$ cat src/rtl/mem_arb_if.sv
// Bus bundle between the masters, the mem_arb arbiter and the slave.
// The m_lock_i input exists only when MEM_ARB_LOCK_EN is defined.
interface mem_arb_if #(
  parameter int NUM_MASTERS = 2,
  parameter int AW          = 32,
  parameter int DW          = 32
);
  localparam int BW = DW / 8;

  logic [NUM_MASTERS-1:0]    m_req_i;
  logic [NUM_MASTERS-1:0]    m_we_i;
  logic [NUM_MASTERS*AW-1:0] m_addr_bi;
  logic [NUM_MASTERS*DW-1:0] m_wdata_bi;
  logic [NUM_MASTERS*BW-1:0] m_be_bi;
  logic [NUM_MASTERS-1:0]    m_ack_o;
  logic [NUM_MASTERS-1:0]    m_resp_o;
  logic [DW-1:0]             m_rdata_bo;
  logic                      s_req_o;
  logic                      s_we_o;
  logic [AW-1:0]             s_addr_bo;
  logic [DW-1:0]             s_wdata_bo;
  logic [BW-1:0]             s_be_bo;
  logic [DW-1:0]             s_rdata_bi;
`ifdef MEM_ARB_LOCK_EN
  logic [NUM_MASTERS-1:0]    m_lock_i;

  modport slave (
    input  m_req_i, m_we_i, m_addr_bi, m_wdata_bi, m_be_bi, m_lock_i, s_rdata_bi,
    output m_ack_o, m_resp_o, m_rdata_bo, s_req_o, s_we_o, s_addr_bo, s_wdata_bo, s_be_bo
  );
  modport master (
    output m_req_i, m_we_i, m_addr_bi, m_wdata_bi, m_be_bi, m_lock_i, s_rdata_bi,
    input  m_ack_o, m_resp_o, m_rdata_bo, s_req_o, s_we_o, s_addr_bo, s_wdata_bo, s_be_bo
  );
`else
  modport slave (
    input  m_req_i, m_we_i, m_addr_bi, m_wdata_bi, m_be_bi, s_rdata_bi,
    output m_ack_o, m_resp_o, m_rdata_bo, s_req_o, s_we_o, s_addr_bo, s_wdata_bo, s_be_bo
  );
  modport master (
    output m_req_i, m_we_i, m_addr_bi, m_wdata_bi, m_be_bi, s_rdata_bi,
    input  m_ack_o, m_resp_o, m_rdata_bo, s_req_o, s_we_o, s_addr_bo, s_wdata_bo, s_be_bo
  );
`endif
endinterface

$ cat src/rtl/mem_arb.sv
// N-master to 1-slave memory arbiter, fixed-priority or round-robin, combinational grant.
// Optional grant locking is enabled with macro MEM_ARB_LOCK_EN.
module mem_arb #(
  parameter int NUM_MASTERS = 2,
  parameter int AW          = 32,
  parameter int DW          = 32,
  parameter int RR_EN       = 0
) (
  input  logic     clk_i,
  input  logic     rst_i,
  mem_arb_if.slave bus
);
  localparam int            BW       = DW / 8;
  localparam int            IW       = $clog2(NUM_MASTERS);
  localparam logic [IW-1:0] LAST_RST = IW'(NUM_MASTERS - 1);

  logic [IW-1:0]          last_q, last_d;
  logic [NUM_MASTERS-1:0] resp_q, resp_d;
  logic [NUM_MASTERS-1:0] req_eff;
  logic [NUM_MASTERS-1:0] gnt_oh;
  logic [IW-1:0]          gnt_idx;
  logic                   gnt_vld;
  logic                   gnt_we;

  // Requests are masked while in reset so nothing reaches the slave.
  assign req_eff = rst_i ? bus.m_req_i : '0;

`ifdef MEM_ARB_LOCK_EN
  logic [NUM_MASTERS-1:0] prev_gnt_q, prev_gnt_d;
  logic [NUM_MASTERS-1:0] lock_hit;

  assign lock_hit = prev_gnt_q & req_eff & bus.m_lock_i;
`endif

  // NOTE: every output of a combinational block gets a default first, so no path leaves it unassigned and no latch is inferred.
  always_comb begin
    logic [IW-1:0] cidx;
    gnt_vld = 1'b0;
    gnt_idx = '0;
    cidx    = '0;
    if (RR_EN != 0) begin
      // Walk offsets from farthest to nearest so the nearest requester after last_q wins.
      for (int i = NUM_MASTERS; i >= 1; i--) begin
        cidx = IW'((int'(last_q) + i) % NUM_MASTERS);
        if (req_eff[cidx]) begin
          gnt_vld = 1'b1;
          gnt_idx = cidx;
        end
      end
    end else begin
      for (int i = NUM_MASTERS - 1; i >= 0; i--) begin
        if (req_eff[i]) begin
          gnt_vld = 1'b1;
          gnt_idx = IW'(i);
        end
      end
    end
`ifdef MEM_ARB_LOCK_EN
    for (int i = 0; i < NUM_MASTERS; i++) begin
      if (lock_hit[i]) begin
        gnt_vld = 1'b1;
        gnt_idx = IW'(i);
      end
    end
`endif
  end

  always_comb begin
    gnt_oh = '0;
    if (gnt_vld) gnt_oh[gnt_idx] = 1'b1;
    gnt_we = gnt_vld & bus.m_we_i[gnt_idx];
  end

  always_comb begin
    bus.s_req_o    = gnt_vld;
    bus.s_we_o     = gnt_we;
    bus.s_addr_bo  = '0;
    bus.s_wdata_bo = '0;
    bus.s_be_bo    = '0;
    if (gnt_vld) begin
      bus.s_addr_bo  = bus.m_addr_bi [int'(gnt_idx)*AW +: AW];
      bus.s_wdata_bo = bus.m_wdata_bi[int'(gnt_idx)*DW +: DW];
      bus.s_be_bo    = bus.m_be_bi   [int'(gnt_idx)*BW +: BW];
    end
  end

  assign bus.m_ack_o    = gnt_oh;
  assign bus.m_resp_o   = resp_q;
  assign bus.m_rdata_bo = bus.s_rdata_bi;

  always_comb begin
    last_d = gnt_vld ? gnt_idx : last_q;
    resp_d = (gnt_vld && !gnt_we) ? gnt_oh : '0;
`ifdef MEM_ARB_LOCK_EN
    prev_gnt_d = gnt_oh;
`endif
  end

  // NOTE: state registers use non-blocking assignments so every flop samples pre-edge values.
  always_ff @(posedge clk_i or negedge rst_i) begin
    if (!rst_i) begin
      last_q     <= LAST_RST;
      resp_q     <= '0;
`ifdef MEM_ARB_LOCK_EN
      prev_gnt_q <= '0;
`endif
    end else begin
      last_q     <= last_d;
      resp_q     <= resp_d;
`ifdef MEM_ARB_LOCK_EN
      prev_gnt_q <= prev_gnt_d;
`endif
    end
  end
endmodule

$ cat src/flat_wrapper.sv
// flat-port wrapper written by rule: the top's interface ports become plain ports
module mem_arb_flat 
#(
  parameter int NUM_MASTERS = 2,
  parameter int AW          = 32,
  parameter int DW          = 32,
  parameter int RR_EN       = 0
)
  (clk_i, rst_i, bus_m_req_i, bus_m_we_i, bus_m_addr_bi, bus_m_wdata_bi, bus_m_be_bi, bus_s_rdata_bi, bus_m_ack_o, bus_m_resp_o, bus_m_rdata_bo, bus_s_req_o, bus_s_we_o, bus_s_addr_bo, bus_s_wdata_bo, bus_s_be_bo);
  mem_arb_if #(.NUM_MASTERS(NUM_MASTERS), .AW(AW), .DW(DW)) bus_i ();
  input  logic clk_i;
  input  logic rst_i;
  input wire logic [$bits(bus_i.m_req_i)-1:0] bus_m_req_i;
  input wire logic [$bits(bus_i.m_we_i)-1:0] bus_m_we_i;
  input wire logic [$bits(bus_i.m_addr_bi)-1:0] bus_m_addr_bi;
  input wire logic [$bits(bus_i.m_wdata_bi)-1:0] bus_m_wdata_bi;
  input wire logic [$bits(bus_i.m_be_bi)-1:0] bus_m_be_bi;
  input wire logic [$bits(bus_i.s_rdata_bi)-1:0] bus_s_rdata_bi;
  output wire logic [$bits(bus_i.m_ack_o)-1:0] bus_m_ack_o;
  output wire logic [$bits(bus_i.m_resp_o)-1:0] bus_m_resp_o;
  output wire logic [$bits(bus_i.m_rdata_bo)-1:0] bus_m_rdata_bo;
  output wire logic [$bits(bus_i.s_req_o)-1:0] bus_s_req_o;
  output wire logic [$bits(bus_i.s_we_o)-1:0] bus_s_we_o;
  output wire logic [$bits(bus_i.s_addr_bo)-1:0] bus_s_addr_bo;
  output wire logic [$bits(bus_i.s_wdata_bo)-1:0] bus_s_wdata_bo;
  output wire logic [$bits(bus_i.s_be_bo)-1:0] bus_s_be_bo;
  assign bus_i.m_req_i = bus_m_req_i;
  assign bus_i.m_we_i = bus_m_we_i;
  assign bus_i.m_addr_bi = bus_m_addr_bi;
  assign bus_i.m_wdata_bi = bus_m_wdata_bi;
  assign bus_i.m_be_bi = bus_m_be_bi;
  assign bus_i.s_rdata_bi = bus_s_rdata_bi;
  assign bus_m_ack_o = bus_i.m_ack_o;
  assign bus_m_resp_o = bus_i.m_resp_o;
  assign bus_m_rdata_bo = bus_i.m_rdata_bo;
  assign bus_s_req_o = bus_i.s_req_o;
  assign bus_s_we_o = bus_i.s_we_o;
  assign bus_s_addr_bo = bus_i.s_addr_bo;
  assign bus_s_wdata_bo = bus_i.s_wdata_bo;
  assign bus_s_be_bo = bus_i.s_be_bo;
  mem_arb #(.NUM_MASTERS(NUM_MASTERS), .AW(AW), .DW(DW), .RR_EN(RR_EN)) u_core (.clk_i(clk_i), .rst_i(rst_i), .bus(bus_i));
endmodule
$ cat config.mk
export PLATFORM = asap7
export DESIGN_NAME = mem_arb_flat
export DESIGN_NICKNAME = d
export VERILOG_FILES = /design/src/rtl/mem_arb_if.sv /design/src/rtl/mem_arb.sv /design/src/flat_wrapper.sv
export SDC_FILE = /design/constraint.sdc
export NUM_CORES = 1
export LEC_CHECK = 0
export ABC_AREA = 1
export BUFFER_PORTS_ARGS = -buffer_cell BUFx2_ASAP7_75t_R
export CAP_MARGIN = 20
export CORE_MARGIN = 2.5
export CORE_UTILIZATION = 23
export CORNER = BC
export DETAILED_ROUTE_END_ITERATION = 6
export GPL_TIMING_DRIVEN = 0
export PLACE_DENSITY = 0.56
export SLEW_MARGIN = 20
export SYNTH_ARGS = -nofsm -noshare
export SYNTH_HDL_FRONTEND = slang
export SYNTH_SLANG_ARGS = --single-unit
$ cat constraint.sdc
# times in ps, capacitances in fF
create_clock -name clk_i -period 110 [get_ports clk_i]
set_input_delay 0 -clock clk_i [delete_from_list [all_inputs] [get_ports clk_i]]
set_output_delay 0 -clock clk_i [all_outputs]
set_load 1 [all_outputs]
$ cat asap7_excerpts/config.mk
# Some lines of asap7/config.mk
# A value set with ?= is a default, which the design's own settings replace.
export DONT_USE_CELLS          = *x1p*_ASAP7* *xp*_ASAP7*
export DONT_USE_CELLS          += SDF* ICG*
export IO_PLACER_H             ?= M4
export IO_PLACER_V             ?= M5
export PLACE_DENSITY ?= 0.60
export MIN_ROUTING_LAYER       ?= M2
export MIN_CLK_ROUTING_LAYER   ?= M4
export MAX_ROUTING_LAYER       ?= M7
$ cat asap7_excerpts/tech.lef
# Some lines of asap7/lef/asap7_tech_1x_201209.lef
LAYER M2
  TYPE ROUTING ;
  DIRECTION HORIZONTAL ;
  WIDTH 0.018 ;
  PITCH 0.045 0.036 ;
END M2
LAYER M3
  TYPE ROUTING ;
  DIRECTION VERTICAL ;
  PITCH 0.036 ;
  WIDTH 0.018 ;
END M3
LAYER M4
  TYPE ROUTING ;
  DIRECTION HORIZONTAL ;
  PITCH 0.048 ;
  WIDTH 0.024 ;
END M4
LAYER M5
  TYPE ROUTING ;
  DIRECTION VERTICAL ;
  PITCH 0.048 ;
  WIDTH 0.024 ;
END M5
LAYER M6
  TYPE ROUTING ;
  DIRECTION HORIZONTAL ;
  PITCH 0.064 ;
  WIDTH 0.032 ;
END M6
LAYER M7
  TYPE ROUTING ;
  DIRECTION VERTICAL ;
  PITCH 0.064 ;
  WIDTH 0.032 ;
  TYPE ROUTING ;
  DIRECTION VERTICAL ;
END M7
# Some lines of asap7/lef/asap7sc7p5t_28_R_1x_220121a.lef
SITE asap7sc7p5t
  CLASS CORE ;
  SIZE 0.054 BY 0.270 ;
END asap7sc7p5t
$ cat asap7_excerpts/setRC.tcl
# Some lines of asap7/setRC.tcl
# Resistance in kohm and capacitance in fF, per um of wire. Final timing uses extracted values instead.
set_layer_rc -layer M2 -resistance 4.62311E-02 -capacitance 1.84542E-01
set_layer_rc -layer M3 -resistance 3.63251E-02 -capacitance 1.53955E-01
set_layer_rc -layer M4 -resistance 2.03083E-02 -capacitance 1.89434E-01
set_layer_rc -layer M5 -resistance 1.93005E-02 -capacitance 1.71593E-01
set_layer_rc -layer M6 -resistance 1.18619E-02 -capacitance 1.76146E-01
set_layer_rc -layer M7 -resistance 1.25311E-02 -capacitance 1.47030E-01
set_wire_rc -signal -resistance 3.23151E-02 -capacitance 1.73323E-01
set_wire_rc -clock -resistance 5.13971E-02 -capacitance 1.44549E-01
$ cat asap7_excerpts/cells.lib
/* Parts of the Liberty data used for synthesis and timing (excerpt, values as in the source).
   Cells: for some kinds of gate, the type with the most instances after synthesis (run 1). Some
   cells of the worst setup path after layout (run 1) are included. Delay tables are given for some
   arcs of that path, cut to the rows and columns near its slews and loads. All files have the units
   and conditions of the first. Other cells, attributes and tables are omitted. */
/* asap7/lib/NLDM/asap7sc7p5t_AO_RVT_FF_nldm_211120.lib.gz */
library (asap7sc7p5t_AO_RVT_FF_nldm_211120) {
  delay_model : table_lookup;
  capacitive_load_unit (1,ff);
  leakage_power_unit : "1pW";
  time_unit : "1ps";
  voltage_unit : "1V";
  input_threshold_pct_fall : 50;
  input_threshold_pct_rise : 50;
  nom_temperature : 0;
  nom_voltage : 0.77;
  output_threshold_pct_fall : 50;
  output_threshold_pct_rise : 50;
  slew_lower_threshold_pct_fall : 10;
  slew_lower_threshold_pct_rise : 10;
  slew_upper_threshold_pct_fall : 90;
  slew_upper_threshold_pct_rise : 90;
  operating_conditions (PVT_0P77V_0C) {
    process : 1;
    temperature : 0;
    voltage : 0.77;
  }
  lu_table_template (delay_template_7x7_x1) {
    variable_1 : input_net_transition;
    variable_2 : total_output_net_capacitance;
  }
  cell (AOI21x1_ASAP7_75t_R) {
    area : 0.11664;
    pin (Y) {
      direction : output;
      function : "(!A1 * !B) + (!A2 * !B)";
      timing () {
        related_pin : "A2";
        timing_sense : negative_unate;
        timing_type : combinational;
        cell_fall (delay_template_7x7_x1) {
          index_1 ("5, 10");
          index_2 ("1.44, 2.88, 5.76");
          values ( \
            "7.53782, 10.4532, 16.2292", \
            "8.51255, 11.4528, 17.2284" \
          );
        }
      }
    }
    pin (A1) {
      direction : input;
      capacitance : 1.23979;
      rise_capacitance : 1.22328;
      fall_capacitance : 1.23979;
    }
    pin (A2) {
      direction : input;
      capacitance : 1.08977;
      rise_capacitance : 1.08884;
      fall_capacitance : 1.08977;
    }
    pin (B) {
      direction : input;
      capacitance : 1.24162;
      rise_capacitance : 1.24162;
      fall_capacitance : 1.23913;
    }
  }
}
/* asap7/lib/NLDM/asap7sc7p5t_INVBUF_RVT_FF_nldm_220122.lib.gz */
library (asap7sc7p5t_INVBUF_RVT_FF_nldm_211120) {
  lu_table_template (delay_template_7x7_x1) {
    variable_1 : input_net_transition;
    variable_2 : total_output_net_capacitance;
  }
  cell (BUFx2_ASAP7_75t_R) {
    area : 0.0729;
    leakage_power () {
      value : 86.9786;
    }
    pin (Y) {
      direction : output;
      function : "A";
    }
    pin (A) {
      direction : input;
      capacitance : 0.577042;
      rise_capacitance : 0.577042;
      fall_capacitance : 0.576706;
    }
  }
  cell (BUFx3_ASAP7_75t_R) {
    area : 0.08748;
    pin (Y) {
      direction : output;
      function : "A";
      timing () {
        related_pin : "A";
        timing_sense : positive_unate;
        timing_type : combinational;
        cell_fall (delay_template_7x7_x1) {
          index_1 ("10, 20, 40");
          index_2 ("1.44, 2.88");
          values ( \
            "13.7892, 15.4008", \
            "16.8735, 18.4813", \
            "21.4569, 23.1935" \
          );
        }
      }
    }
    pin (A) {
      direction : input;
      capacitance : 0.693513;
      rise_capacitance : 0.693366;
      fall_capacitance : 0.693513;
    }
  }
  cell (BUFx4f_ASAP7_75t_R) {
    area : 0.11664;
    pin (Y) {
      direction : output;
      function : "A";
      timing () {
        related_pin : "A";
        timing_sense : positive_unate;
        timing_type : combinational;
        cell_fall (delay_template_7x7_x1) {
          index_1 ("5, 10");
          index_2 ("2.88, 5.76");
          values ( \
            "12.8191, 15.0062", \
            "14.5053, 16.6978" \
          );
        }
      }
    }
    pin (A) {
      direction : input;
      capacitance : 1.08995;
      rise_capacitance : 1.08995;
      fall_capacitance : 1.08939;
    }
  }
  cell (BUFx6f_ASAP7_75t_R) {
    area : 0.1458;
    pin (Y) {
      direction : output;
      function : "A";
      timing () {
        related_pin : "A";
        timing_sense : positive_unate;
        timing_type : combinational;
        cell_fall (delay_template_7x7_x1) {
          index_1 ("10, 20");
          index_2 ("11.52, 23.04, 46.08");
          values ( \
            "17.745, 22.5971, 31.841", \
            "20.795, 25.6444, 34.9128" \
          );
        }
      }
    }
    pin (A) {
      direction : input;
      capacitance : 1.33316;
      rise_capacitance : 1.33316;
      fall_capacitance : 1.32962;
    }
  }
  cell (INVx1_ASAP7_75t_R) {
    area : 0.04374;
    leakage_power () {
      value : 32.6162;
    }
    pin (Y) {
      direction : output;
      function : "!A";
    }
    pin (A) {
      direction : input;
      capacitance : 0.683716;
      rise_capacitance : 0.683678;
      fall_capacitance : 0.683716;
    }
  }
  cell (INVx2_ASAP7_75t_R) {
    area : 0.05832;
    pin (Y) {
      direction : output;
      function : "!A";
      timing () {
        related_pin : "A";
        timing_sense : negative_unate;
        timing_type : combinational;
        cell_rise (delay_template_7x7_x1) {
          index_1 ("5, 10");
          index_2 ("1.44, 2.88");
          values ( \
            "4.89116, 6.83512", \
            "6.27745, 8.52927" \
          );
        }
      }
    }
    pin (A) {
      direction : input;
      capacitance : 1.32045;
      rise_capacitance : 1.31949;
      fall_capacitance : 1.32045;
    }
  }
}
/* asap7/lib/NLDM/asap7sc7p5t_SIMPLE_RVT_FF_nldm_211120.lib.gz */
library (asap7sc7p5t_SIMPLE_RVT_FF_nldm_250407) {
  lu_table_template (delay_template_7x7) {
    variable_1 : input_net_transition;
    variable_2 : total_output_net_capacitance;
  }
  cell (NAND2x1_ASAP7_75t_R) {
    area : 0.08748;
    cell_leakage_power : 73.0228;
    leakage_power () {
      value : 73.0228;
    }
    pin (Y) {
      direction : output;
      function : "(!A) + (!B)";
    }
    pin (A) {
      direction : input;
      capacitance : 1.07898;
      rise_capacitance : 1.07898;
      fall_capacitance : 1.04531;
    }
    pin (B) {
      direction : input;
      capacitance : 1.08055;
      rise_capacitance : 1.07894;
      fall_capacitance : 1.08055;
    }
  }
  cell (NAND2x2_ASAP7_75t_R) {
    area : 0.1458;
    pin (Y) {
      direction : output;
      function : "(!A) + (!B)";
      timing () {
        related_pin : "A";
        timing_sense : negative_unate;
        timing_type : combinational;
        cell_rise (delay_template_7x7) {
          index_1 ("10, 20");
          index_2 ("1.44, 2.88");
          values ( \
            "9.34862, 11.3785", \
            "12.2252, 14.6549" \
          );
        }
      }
    }
    pin (A) {
      direction : input;
      capacitance : 2.09909;
      rise_capacitance : 2.09909;
      fall_capacitance : 2.03619;
    }
    pin (B) {
      direction : input;
      capacitance : 2.22176;
      rise_capacitance : 2.21795;
      fall_capacitance : 2.22176;
    }
  }
  cell (NOR2x1_ASAP7_75t_R) {
    area : 0.08748;
    cell_leakage_power : 45.8729;
    leakage_power () {
      value : 45.8729;
    }
    pin (Y) {
      direction : output;
      function : "(!A * !B)";
      timing () {
        related_pin : "B";
        timing_sense : negative_unate;
        timing_type : combinational;
        cell_fall (delay_template_7x7) {
          index_1 ("5, 10");
          index_2 ("0.72, 1.44");
          values ( \
            "5.76459, 7.58798", \
            "7.09374, 9.07232" \
          );
        }
      }
    }
    pin (A) {
      direction : input;
      capacitance : 1.08944;
      rise_capacitance : 1.05275;
      fall_capacitance : 1.08944;
    }
    pin (B) {
      direction : input;
      capacitance : 1.10419;
      rise_capacitance : 1.10419;
      fall_capacitance : 1.10223;
    }
  }
}
# Word level (Yosys, flattened, before mapping)

Cells that the tools add are included.

Magnitude comparators: 2
Shifts and indexed selects: 3
Multiplexer cells: 13
Bitwise operators: 1
Reductions and logical operators: 3

Operators with widths:

| kind               | count |
|---|---|
| $shiftx 64x7->32   | 2 |
| $mux 32            | 2 |
| $shiftx 8x4->4     | 1 |
| $mux 1             | 6 |
| $mux 2             | 3 |
| $mux 4             | 1 |
| $logic_and 1x1->1  | 2 |
| $lt 1x2->1 const B | 1 |
| $and 1x1->1        | 1 |
| $demux 1 s1        | 1 |
| $ge 1x1->1 const B | 1 |
| $logic_not 1->1    | 1 |

Flip-flop bits (word level): 2
Output and inout port bits: 106
Word-level logic and storage cells: 23

# Logic depth before layout (Yosys ltp)

Gate-level depths: netlist (run 1).

Depth in word-level cells: 9
Mapped depth: 6
Mapped depth without buffers: 4

# Worst setup path after synthesis (run 1)

No wires, ideal clock.

Path type: in2reg
From: input port bus_m_req_i[0]
To: register u_core.resp_q[0] (netlist: u_core.bus.m_resp_o[0])
Setup time: 14.9 ps
Arrival time: 84.0 ps
Data required time: 95.1 ps
Path slack: 11.1 ps
Stages on the path: 4
Buffers on the path: 3
Path through: BUFx3 > BUFx3 > BUFx2 > AND3x1

Cells in the longest elaborated chain, start to end: 8
Elaborated cells on any way between the ends: 15
Classes of those cells: order compare: 2; mux: 9; bitwise: 1; reduce/logical: 3

RTL lines:

| item                                                              | RTL line                     | text |
|---|---|---|
| start: declaration                                                | flat_wrapper.sv:13           | `input wire logic [$bits(bus_i.m_req_i)-1:0] bus_m_req_i;` |
| $mux 2 *                                                          | mem_arb.sv:26                | `assign req_eff = rst_i ? bus.m_req_i : '0;` |
| $mux 1                                                            | mem_arb.sv:52                | `if (req_eff[i]) begin` |
| $lt 1x2->1 (not written as such), or another cell as far along    | mem_arb.sv:70                | `if (gnt_vld) gnt_oh[gnt_idx] = 1'b1;` |
| $logic_and 1x1->1 (not written as such) or $mux 1 (tied branches) | mem_arb.sv:70, mem_arb.sv:71 |  |
| $mux 1 (not written as such) or $and 1x1->1 (tied branches)       | mem_arb.sv:70, mem_arb.sv:71 |  |
| $demux 1 s1 or $logic_not 1->1 (tied branches)                    | mem_arb.sv:70, mem_arb.sv:93 |  |
| $mux 2 or $logic_and 1x1->1 (tied branches)                       | mem_arb.sv:70, mem_arb.sv:93 |  |
| $mux 2 *                                                          | mem_arb.sv:93                | `resp_d = (gnt_vld && !gnt_we) ? gnt_oh : '0;` |
| named net u_core.resp_d[0]                                        | mem_arb.sv:18                | `logic [NUM_MASTERS-1:0] resp_q, resp_d;` |
| end signal: assignment                                            | mem_arb.sv:109               | `resp_q <= resp_d;` |
| end: declaration                                                  | mem_arb.sv:18                |  |

Mark *: on every way through the listed nets, which the timed path passes. The rest lies on a longest branch. The select of a mux whose other input is x is not followed.

# Worst setup path after layout (run 1)

From: input port bus_m_req_i[1]
To: output port bus_s_addr_bo[6]

Cells in the longest elaborated chain, start to end: 5
Elaborated cells on any way between the ends: 6
Classes of those cells: shift: 1; mux: 5

RTL lines:

| item             | RTL line           | text |
|---|---|---|
| $mux 2 *         | mem_arb.sv:26      |  |
| $mux 1 *         | mem_arb.sv:52      |  |
| $mux 1           | mem_arb.sv:52      |  |
| $shiftx 64x7->32 | mem_arb.sv:81      | `bus.s_addr_bo = bus.m_addr_bi [int'(gnt_idx)*AW +: AW];` |
| $mux 32 *        | mem_arb.sv:80      | `if (gnt_vld) begin` |
| end: declaration | flat_wrapper.sv:24 | `output wire logic [$bits(bus_i.s_addr_bo)-1:0] bus_s_addr_bo;` |

Mark *: on every way between the ends. The rest lies on a longest branch, timed or not.

# The excerpt's cells in the synthesized netlist (run 1)

Instances and area:

| library cell    | count | area (sq um) |
|---|---|---|
| NAND2x1         | 139   | 12.160 |
| INVx1           | 74    | 3.237 |
| NOR2x1          | 70    | 6.124 |
| BUFx2           | 58    | 4.228 |
| BUFx3           | 4     | 0.350 |
| AOI21x1         | 1     | 0.117 |
| other types (5) | 74    | 12.043 |
| all cells       | 420   | 38.258 |

# Cell delays on the worst setup path of the routed design (run 1)

Loads are pin plus wire capacitance. Wire resistance can move a delay away from a plain table lookup.

Path type: in2out
Arrival at the input port: 0.0 ps

Arcs:

| library cell | timing arc | transitions  | input wire delay (ps) | input transition (ps) | load (fF) | arc delay (ps) |
|---|---|---|---|---|---|---|
| BUFx4f       | A to Y     | fall to fall | 0.2                   | 0.7                   | 3.88      | 11.8 |
| INVx2        | A to Y     | fall to rise | 0.7                   | 9.0                   | 1.17      | 5.6 |
| AOI21x1      | A2 to Y    | rise to fall | 0.1                   | 6.1                   | 2.82      | 10.5 |
| BUFx6f       | A to Y     | fall to fall | 0.2                   | 17.0                  | 15.96     | 19.6 |
| BUFx12f      | A to Y     | fall to fall | 5.0                   | 24.2                  | 11.48     | 19.2 |
| NAND2x2      | A to Y     | fall to rise | 1.0                   | 10.6                  | 1.15      | 9.1 |
| NOR2x1       | B to Y     | rise to fall | 0.1                   | 9.7                   | 0.87      | 7.4 |
| BUFx3        | A to Y     | fall to fall | 0.1                   | 10.9                  | 1.41      | 14.0 |

Arrival time: 104.7 ps
Data required time: 110.0 ps
Path slack: 5.3 ps

==> run summary, run 1 <==
Status -> completed
Synth top area share -> 0.3178
Tightest Pin Transition -> 42.71 ps
Initial Util -> 0.2346
Setup Viol. Count Final -> 0
Worst setup path class -> input pin to primary output
Final setup margin -> 5.300 ps
DR pass1 iterations -> 3
Number of flip-flops in the largest register -> 2
Vias -> 3946
Vias per inst -> 5.046
Commonest cells after routing, fill and taps aside -> BUFx2 (285), NAND2x1 (131), INVx1 (71), NOR2x1 (70), NOR3x1 (69)
RSZ-0062 raised after global routing -> true
CP Capture Type -> primary output
Sequential area share after synthesis -> 0.01982
Ant. Diodes -> 0
# port buffers -> 246
WP data arrival -> 105 ps
Post-route DRC violation count -> 0
Busiest grt layer -> M2
Req. time, crit path -> 110 ps
Pwr Density -> 12130 mW/mm2
I/O Pins -> 280
DR WL/cell -> 2.180 um
Clock root cell -> BUFx4
Critical path fanouts, max -> 8
Core Util, Final -> 0.3902
Overflow after GRT -> 0
GR Util M4 -> 0.06935
CTS H-tree depth -> 1
Pre-CTS WS -> -25.28 ps
Crit share post-route -> 0.9518
Die area -> 320.3 um2
Share of post-route cells with drive strength above 1 -> 0.4956
Most common cell after layout, fill and taps aside -> BUFx2
CTS buffer count -> 3
Largest net degree at the start of global routing -> 11
Worst hold path class -> input pin to flip-flop
Placement row count -> 47
Final Hold Fails -> 0
Post-synth cell types -> 11
GRT Total Usage -> 0.06133
M3 usage -> 0.08953
Wirelength, routed -> 1.705 mm
Crit start category -> input pin
Mapped cell area -> 38.26 um2
Detailed placer's ending HPWL -> 1.515 mm
Tmin final -> 104.7 ps
Fin. max-slew vios -> 0
Worst relative slew slack -> 0.8665
Vias in the first global route -> 4009
Post-Syn Instances -> 420
Top post-synthesis cells by area -> NAND2x1 (32%), NOR3x1 (29%), NOR2x1 (16%)
Worst vdd ir -> 2.865 mV
Max Root-Sink Buffers -> 2
P&R area growth vs syn -> 66.35%
Static Leakage -> 0.03658 uW
Placer Congestion -> 0.5394
Synth area leader -> NAND2x1
Clock-pin slew on the worst setup and hold paths -> 6 ps
Synth Register Bits -> 2
M2 Track Usage GR -> 0.1064
YS warnings -> 1
ANT nets after route -> 0
Clk sink count -> 2
Number of nets in the layout -> 864
Die Y -> 17.90 um
Fmax -> 9551 MHz
First-pass GRT wire length -> 2.417 mm
Syn Area/Cell -> 0.09109 um2
Iter 0 DRT Violations -> 32
CTS tree -> built
MaxCap Viol Count -> 0
Core area -> 163.1 um2
Die W -> 17.90 um
[power by group]
part	internal, uW	switching [uW]
clock	64.3	14.7
combinational	337	338
sequential	17.9	0.255
total	419	353
[worst paths after layout]
kind                           startpoint                endpoint  slack [ps]  cells past startpoint
setup / recovery           bus_m_req_i[1]        bus_s_addr_bo[6]           5                      8
hold / removal             bus_m_req_i[0]  u_core.bus.m_resp_o[1]           5                      3
max in group asynchronous           rst_i  u_core.bus.m_resp_o[1]          88                      5
min in group asynchronous           rst_i  u_core.bus.m_resp_o[0]           9                      5
[critical path, stage by stage]
cell     delay (ps)
BUFx4f           12
INVx2             6
AOI21x1          10
BUFx6f           20
BUFx12f          19
NAND2x2           9
NOR2x1            7
BUFx3            14
[through the flow]
| step | instances | TNS, ps | power [uW] | area [um2] | hold WS, ps |
|---|---|---|---|---|---|
| finish | 782 | 0 | 772.1 | 63.64 | 4.834 |
| global route | 782 | -1.291 | 812.2 | 63.64 | 6.865 |
| CTS | 780 | 0 | 763.9 | 62.39 | 0.4605 |
| detailed placement | 761 | -1556 | 632.2 | 58.98 | 2.050 |
| global placement | 761 | -1509 | 631.1 | 58.98 | 1.314 |
| floorplan | 421 | 0 | 359.3 | 38.30 | -16.90 |
[per-layer routing]
layer	wire (um)	up-vias	part of all wire
M7	0	-	0
M6	0	4	0
M5	237	4	0.14
M4	355	141	0.21
M3	541	330	0.32
M2	570	1739	0.33
M1	-	1728	-
[cells by family after synthesis]
group | synth area share
AO/OA/AOI/OAI | 0.003049
buffers and inverters | 0.2043
flip-flops | 0.01982
other | 0.001143
AND/OR/NAND/NOR | 0.7717
[synthesized netlist by cell type]
library cell	count
AND2x2	1
BUFx3	4
NAND2x1	139
BUFx2	58
DFFASRHQNx1	2
AND3x1	1
NOR2x1	70
INVx1	74
TIEHIx1	1
AOI21x1	1
NOR3x1	69
[cell type report]
type                       count  area (um2)
buffer                        62       6.342
clock buffer                   3      0.3062
fill                         963       99.45
inverter                      74       3.295
multi-input combinational    281       30.11
sequential                     2      0.7582
tap                           94       2.741
tie                            2     0.08748
timing repair buffer         264       20.00
[what timing repair did]
| action | CTS | global route |
|---|---|---|
| setup buffers | 2 | 1 |
| hold buffers | 7 | 1 |
| setup endpoints to repair | 71 | 66 |
| gates cloned | 7 | 0 |
| pin swaps | 2 | 3 |
| resized for setup | 79 | 22 |
| hold endpoints to repair | 4 | 2 |
Power figures use the tool's default switching activity.
==> inputs of run 2 (changes only) <==
==> constraint.sdc (replaced) <==
# times in ps, capacitances in fF
create_clock -name clk_i -period 125 [get_ports clk_i]
set_input_delay 0 -clock clk_i [delete_from_list [all_inputs] [get_ports clk_i]]
set_output_delay 0 -clock clk_i [all_outputs]
set_load 1 [all_outputs]
==> run summary, run 2 (synthesis gave the netlist of run 1 again) <==
Req. time, crit path -> 125 ps
Placer Congestion -> 0.5394
CP Capture Type -> primary output
Clock Power Share -> 0.110
DR pass1 iterations -> 3
Tightest Pin Transition -> 42.58 ps
Hold_ws -> 4.007 ps
First-pass GRT wire length -> 2.395 mm
Setup Viol. Count Final -> 0
Core area -> 163.1 um2
Tmin final -> 113.7 ps
Overflow after GRT -> 0
Pwr Density -> 10450 mW/mm2
Post-route DRC violation count -> 0
Static Leakage -> 0.03326 uW
CTS tree -> built
Largest net degree at the start of global routing -> 11
Fin. max-slew vios -> 0
Ant. Diodes -> 0
ANT nets after route -> 0
Reg power frac -> 0.025
Worst Setup SP -> bus_m_req_i[0]
Max Root-Sink Buffers -> 2
Worst hold path class -> input pin to async pin
Final instance area -> 60.39 um2
# port buffers -> 246
Power, Total -> 631.0 uW
P_int -> 332.9 uW
Commonest cells after routing, fill and taps aside -> BUFx2 (290), NAND2x1 (138), INVx1 (74), NOR2x1 (70), NOR3x1 (69)
Clock root cell -> BUFx4
Final Hold Fails -> 0
Placed insts -> 761
Crit start category -> input pin
Status -> completed
I/O Pins -> 280
DR WL/cell -> 2.184 um
Setup TNS -> 0 ps
P&R area growth vs syn -> 57.85%
Placement row count -> 47
Detailed placer's ending HPWL -> 1.515 mm
CTS H-tree depth -> 1
Wirelength, routed -> 1.686 mm
Non-Filler Instances -> 772
CTS buffer count -> 3
Die area -> 320.3 um2
Clk sink count -> 2
Initial Util -> 0.2346
Critical path fanouts, max -> 10
Sw Ratio -> 0.4723
Share of post-route cells with drive strength above 1 -> 0.4735
Combinational power share -> 0.865
MaxCap Viol Count -> 0
Vias per inst -> 5.051
Worst setup path class -> input pin to primary output
Clock-pin slew on the worst setup and hold paths -> 7 ps
Die W -> 17.90 um
Dpl cell area -> 58.98 um2
Net Switching -> 298.0 uW
WP data arrival -> 114 ps
Worst vdd ir -> 2.374 mV
Die Y -> 17.90 um
GRT Total Usage -> 0.06083
Iter 0 DRT Violations -> 21
Crit share post-route -> 0.9099
Vias -> 3899
RSZ-0062 raised after global routing -> false
Worst relative slew slack -> 0.8669
Vias in the first global route -> 3944
Number of nets in the layout -> 854
Most common cell after layout, fill and taps aside -> BUFx2
Fmax -> 8792 MHz
Number of flip-flops in the largest register -> 2
==> run 2: worst paths after layout <==
path | endpoint | slack [ps] | cells after the start
setup / recovery | bus_s_wdata_bo[20] | 11 | 6
hold / removal | u_core.bus.m_resp_o[0] | 4 | 4
max in group asynchronous | u_core.bus.m_resp_o[1] | 107 | 4
min in group clk_i | u_core.bus.m_resp_o[1] | 5 | 4
==> run 2: what timing repair did <==
action	in CTS	in global routing
gates cloned	0	0
pin swaps	0	1
setup endpoints to repair	69	69
gates resized for setup	7	18
hold endpoints to repair	4	0
setup buffers	0	1
hold buffers	7	0
==> run 2: stage by stage <==
step / setup WS [ps] / util
5_1_grt: 3.069 / 0.3703
4_1_cts: -3.067 / 0.3675
2_1_floorplan: 26.13 / -
6_report: 11.27 / 0.3703
3_5_place_dp: -10.28 / 0.3616
3_3_place_gp: -9.990 / 0.3616
==> run 2: worst max-delay path, stage by stage <==
cell	delay [ps]
BUFx3	15
BUFx3	23
BUFx3	27
NOR3x1	17
NOR2x1	9
BUFx2	14
==> run 2: power by group through the flow <==
stage | sequential, uW | clock (uW) | combinational (uW)
6_report | 15.9 | 69.4 | 546
2_1_floorplan | 16.1 | 0 | 300
3_5_place_dp | 16.2 | 0 | 540
4_1_cts | 16.0 | 69.6 | 549
3_3_place_gp | 16.1 | 0 | 539
5_1_grt | 16.0 | 72.1 | 578
==> run 2: routing by layer <==
metal	track usage	share of wire	wire (um)	vias to the layer above
M7	0	0	0	-
M6	0	0	0	4
M5	0.04625	0.14	238	4
M4	0.07020	0.21	359	141
M3	0.08638	0.31	531	329
M2	0.1066	0.33	556	1713
M1	-	-	-	1708
==> run 2: layout make-up <==
cell class                      instances  area (um2)
Fill cell                             974       102.7
Tap cell                               94       2.741
Timing Repair Buffer                  254       18.59
Multi-Input combinational cell        281       29.70
Inverter                               74       3.237
Buffer                                 62       4.972
Tie cell                                2     0.08748
Clock buffer                            3      0.3062
Sequential cell                         2      0.7582
